`src/rtl/control_unit.sv`:
```
// Purpose: main instruction decode, ALU control decode and a doubleword data memory.
// Latency: decode and memory read are combinational (zero cycles); memory writes land on the next core edge.
// Backpressure: none; every opcode is accepted every cycle and the memory never stalls.
module control_unit #(
    parameter int MEM_WORDS = 32,
    parameter int DATA_W    = 64
) (
    input  logic              clk,
    input  logic              rst_n,
    input  logic [6:0]        opcode,
    input  logic [10:0]       funct,
    input  logic [DATA_W-1:0] mem_addr,
    input  logic [DATA_W-1:0] mem_wdata,
    output logic              reg_to_loc,
    output logic              branch,
    output logic              mem_read,
    output logic              mem_to_reg,
    output logic              mem_write,
    output logic              alu_src,
    output logic              reg_write,
    output logic [1:0]        alu_op,
    output logic [3:0]        alu_ctrl,
    output logic [DATA_W-1:0] mem_rdata
);

    localparam int AW = (MEM_WORDS > 1) ? $clog2(MEM_WORDS) : 1;

    localparam logic [6:0] OP_RTYPE = 7'b0110011;
    localparam logic [6:0] OP_LOAD  = 7'b0000011;
    localparam logic [6:0] OP_ADDI  = 7'b0010011;
    localparam logic [6:0] OP_STORE = 7'b0100011;
    localparam logic [6:0] OP_BRANCH = 7'b1100011;

    localparam logic [3:0] ALU_AND = 4'b0000;
    localparam logic [3:0] ALU_ORR = 4'b0001;
    localparam logic [3:0] ALU_ADD = 4'b0010;
    localparam logic [3:0] ALU_SUB = 4'b0110;
    localparam logic [3:0] ALU_BAD = 4'b1111;

    logic [DATA_W-1:0] mem [MEM_WORDS];
    logic [AW-1:0]     word_idx;
    logic              unused_addr_bits;

    // Byte offset and bits above the memory depth are dropped: misaligned
    // accesses hit the containing doubleword and addresses wrap.
    assign word_idx = mem_addr[AW+2:3];
    assign unused_addr_bits = ^mem_addr;

    // Main decode: unknown opcodes leave every strobe low so nothing changes state.
    always_comb begin
        reg_to_loc = 1'b0;
        branch     = 1'b0;
        mem_read   = 1'b0;
        mem_to_reg = 1'b0;
        mem_write  = 1'b0;
        alu_src    = 1'b0;
        reg_write  = 1'b0;
        alu_op     = 2'b00;
        case (opcode)
            OP_RTYPE: begin
                reg_write = 1'b1;
                alu_op    = 2'b10;
            end
            OP_LOAD: begin
                alu_src    = 1'b1;
                mem_to_reg = 1'b1;
                reg_write  = 1'b1;
                mem_read   = 1'b1;
            end
            OP_ADDI: begin
                alu_src   = 1'b1;
                reg_write = 1'b1;
            end
            OP_STORE: begin
                reg_to_loc = 1'b1;
                alu_src    = 1'b1;
                mem_write  = 1'b1;
            end
            OP_BRANCH: begin
                reg_to_loc = 1'b1;
                branch     = 1'b1;
                alu_op     = 2'b01;
            end
            default: ;
        endcase
    end

    // ALU control: address/branch classes are fixed, register ops decode funct.
    always_comb begin
        alu_ctrl = ALU_BAD;
        case (alu_op)
            2'b00: alu_ctrl = ALU_ADD;
            2'b01: alu_ctrl = ALU_SUB;
            default: begin
                case (funct)
                    11'b10001011000: alu_ctrl = ALU_ADD;
                    11'b11001011000: alu_ctrl = ALU_SUB;
                    11'b10001010000: alu_ctrl = ALU_AND;
                    11'b10101010000: alu_ctrl = ALU_ORR;
                    default:         alu_ctrl = ALU_BAD;
                endcase
            end
        endcase
    end

    // Data memory: reset wipes every word immediately; otherwise single-cycle store.
    always_ff @(posedge clk or negedge rst_n) begin
        if (!rst_n) begin
            for (int i = 0; i < MEM_WORDS; i++) begin
                mem[i] <= '0;
            end
        end else if (mem_write) begin
            mem[word_idx] <= mem_wdata;
        end
    end

    // Unbypassed read: same-word store shows the old value until the edge.
    assign mem_rdata = mem_read ? mem[word_idx] : '0;

endmodule

```
`config.mk`:
```
export PLATFORM = asap7
export DESIGN_NAME = control_unit
export DESIGN_NICKNAME = d
export VERILOG_FILES = /design/src/rtl/control_unit.sv
export SDC_FILE = /design/constraint.sdc
export NUM_CORES = 2
export LEC_CHECK = 0
export BUFFER_PORTS_ARGS = -buffer_cell BUFx2_ASAP7_75t_R
export CORE_UTILIZATION = 40
export CORNER = BC
export CTS_CLUSTER_SIZE = 10
export DETAILED_ROUTE_END_ITERATION = 10
export GPL_TIMING_DRIVEN = 0
export SETUP_SLACK_MARGIN = 2.0
export SLEW_MARGIN = 20
export SYNTH_ARGS = -nofsm -noshare
export SYNTH_HDL_FRONTEND = slang
export SYNTH_SLANG_ARGS = --single-unit
```
`constraint.sdc`:
```
# times in ps, capacitances in fF
create_clock -name clk -period 370 [get_ports clk]
set_clock_uncertainty 15 [all_clocks]
set_input_delay 18.5 -clock clk [delete_from_list [all_inputs] [get_ports clk]]
set_output_delay 18.5 -clock clk [all_outputs]
set_load 0.5 [all_outputs]
```
==> impl_summary.txt <==
----------------------------------------------------
[Power and ir drop]
  Largest voltage drop on the vdd net ... 0.00685 V
  Pleak ... 1270 nW
  Ratio of total power to cell area ... 11300 nW/um^2

[Drt]
  Average detailed-routed wire length per instance ... 3.76 microns
  Total vias in the final route ... 119693
  DRC ... 0
  Initial DRT Pass Iterations ... 5
  Routed via count divided by cell count ... 8.40
  Aggregate routed wire length ... 53500 microns
  Number of design-rule violations left by the first detailed-router iteration ... 2818
  ANT nets after route ... 0

[Synth]
  Post-synthesis adder-cell area fraction ... 0%
  Main combinational cell family by area after synthesis ... compound AO/OA/AOI/OAI gates
  Number of warnings reported in the yosys synthesis log ... 1
  Complex-gate fraction of the synthesized area ... 22.0%
  #FFs+latches synth ... 2048
  Cell Area, Synth ... 1560 sq um
  Avg Synthesized Cell Area ... 0.150 sq um
  Sequential share of the synthesized area ... 49.8%
  Simple logic cell fraction of the synthesized area ... 20.1%
  Library cells used by synthesis ... 29
  Instance count of the mapped netlist ... 10368
  Xor/xnor cell area share of the yosys netlist ... 0%

[STA]
  Setup slack of the critical path after layout ... -26.1 ps
  Number of hold violations in the final report ... 0
  Final hold slack ... 13.5 ps
  RSZ-0062 raised after global routing ... no
  # setup viols final ... 80
  Max-slew violation total from the final report ... 28
  Slew at the pin closest to its max-slew limit ... 331 ps
  Relative slew slack ... -3.44%
  Share of the cycle needed by the critical path after routing ... 107%
  Maximum operating frequency ... 2520 MHz
  Post-layout minimum cycle time ... 396 ps

[GRT]
  Total congestion overflow after global routing ... 0
  First-pass GRT wire length ... 72800 microns
  Pin count of the biggest net entering global routing ... 105
  Number of global-route vias before repair ... 101103
  GRT Total Usage ... 14.8%

[Clock tree]
  Clock Sink Count ... 2048
  Number of clock buffers inserted by TritonCTS ... 226
  H-tree depth ... 4
  Cell at the root of the clock tree ... BUFx16f_ASAP7_75t_R
  Reg clk slew, reported paths ... 9 ps
  CTS tree ... done
  Clock latency on the worst-skew pair ... 104 ps
  Buffer levels on the longest clock path ... 4

[Worst setup path]
  Origin of the critical flop-to-flop path ... mem[2047]$_DFFE_PN0P_
  Worst endpoint required time ... 469 ps
  Arrival time of the worst setup path ... 495 ps
  Crit path launch type ... input pin
  Worst setup path startpoint ... rst_n
  WS Path Type ... input pin to async pin
  Highest net fanout along the worst path ... 83
  Kind of capture point of the worst setup path ... async pin

[Finish]
  Most frequent standard cell in the layout excluding fill and tap cells ... NAND2x1_ASAP7_75t_R
  ANT cells ... 0
  Flip-flop count of the largest register after layout ... 2048
  Synthesis-to-finish area growth ... 18.3%
  Ratio of cells with drive above 1 in the final layout ... 37.5%
  Number of fill cells ... 19080
  Most frequent cells in the layout ... NAND2x1_ASAP7_75t_R, OA21x2_ASAP7_75t_R, DFFASRHQNx1_ASAP7_75t_R, TIEHIx1_ASAP7_75t_R, BUFx2_ASAP7_75t_R
  Final layout net count ... 13689
  Largest registers ... mem: 2048 flops
  Register containing the most flip-flops in the final layout ... mem

[Placement]
  Global placer's final weighted congestion ... 0.624
  Number of buffers added on ports ... 163
  Minimum setup slack after placement ... -56.2 ps
  Final HPWL DP ... 38000 microns

[Die]
  Die Width ... 64.5 microns
  Die H ... 64.5 microns
  Standard-cell row count ... 231
  Die footprint ... 4150 sq um
  Core Area ... 3890 sq um
  Initial cell density of the core ... 40.1%
  Number of ports placed on the die boundary ... 225

[Outcome]
  Failing checks ... max-slew violations, negative setup slack
  Status ... complete, but fails checks

[Hold path]
  Hold crit path type ... input pin to async pin

[Flow run]
  Maximum Capacitance Violations ... 0

----------------------------------------------------
-- synthesized netlist by cell type (all sizes together) --
cell       instances  share of area (%)
OAI21            192                1.4
OA31              64               0.90
AND5               1             0.0075
NOR3               2              0.021
AO32             192                1.4
NOR2               6              0.034
OR3                8              0.047
OR4              160                1.0
BUF              990                6.3
TIEHI              1             0.0028
INV              655                1.8
AND3               7              0.039
OA211            640                4.8
AOI21              1             0.0075
AO21               3              0.017
AND2               3              0.017
AND4               9              0.059
OR2              195                1.1
DFFASRHQN       2048                 50
OA21            2049                 13
NAND2           3076                 17
OR5               66               0.49
-- where the power goes --
| group | leakage (nW) | switching [mW] | internal, mW |
|---|---|---|---|
| registers | 267 | 0.0596 | 7.32 |
| clock network | 105 | 3.54 | 8.21 |
| logic | 897 | 1.15 | 0.585 |
-- cell families after synthesis --
family                 count (synthesis)
and+or+nand+nor                     3533
AOI/OAI and AO/OA                   3141
DFF                                 2048
buffers and inverters               1645
other                                  1
-- final timing paths --
| check | end | cells past startpoint | slack [ps] |
|---|---|---|---|
| setup / recovery | mem[219]$_DFFE_PN0P_ | 14 | -26 |
| hold / removal | mem[652]$_DFFE_PN0P_ | 7 | 14 |
| setup reg to reg | mem[2047]$_DFFE_PN0P_ | 3 | 246 |
| hold reg to reg | mem[128]$_DFFE_PN0P_ | 2 | 33 |
| max in group clk | mem_rdata[13] | 9 | 2 |
| min in group clk | mem[46]$_DFFE_PN0P_ | 11 | 18 |
-- metrics by stage --
stage	utilization, %	std cells	power [mW]	cell area, sq um	TNS (ps)
after global placement	43.2	13273	10.1	1680	-4844310
after floorplan	-	12415	8.52	1650	0
after global routing	47.4	14245	21.2	1850	0
after detailed placement	43.4	13297	9.05	1690	-5791
final	47.4	14245	20.9	1850	-1765
after CTS	47.3	14230	20.8	1840	0
-- worst max-delay path, stage by stage --
cell                 delay, ps
BUFx2_ASAP7_75t_R           11
BUFx8_ASAP7_75t_R           15
BUFx2_ASAP7_75t_R           12
BUFx2_ASAP7_75t_R           17
BUFx2_ASAP7_75t_R           16
BUFx2_ASAP7_75t_R           16
BUFx16f_ASAP7_75t_R         15
BUFx2_ASAP7_75t_R           21
BUFx16f_ASAP7_75t_R         19
BUFx16f_ASAP7_75t_R         19
BUFx16f_ASAP7_75t_R         27
BUFx16f_ASAP7_75t_R         33
BUFx16f_ASAP7_75t_R         18
BUFx16f_ASAP7_75t_R         51
-- per-layer routing --
layer  GRT usage [%]  up-vias  routed length, microns
M1                 -    38548                       -
M2              34.5    70099                   18300
M3              30.1    10147                   25900
M4              5.09      865                    7570
M5              3.03       30                    1660
M6            0.0987        4                      59
M7                 0        -                       1
-- timing repair --
item | CTS | global route
hold buffers | 696 | 0
setup buffers | 0 | 2
setup endpoints to repair | 0 | 260
hold endpoints to repair | 2436 | 0
-- final cells by class --
type	count	area (sq um)	share of cell area (%)
tie	2048	89.6	4.85
multi-input combinational	6674	657	35.6
timing repair buffer	898	74.6	4.04
tap	695	20.3	1.10
sequential	2048	776	42.1
inverter	655	28.7	1.55
clock buffer	233	99.7	5.40
clock inverter	4	1.40	0.0758
buffer	990	98.6	5.34
Note: power is estimated with default switching activity, not from simulation.
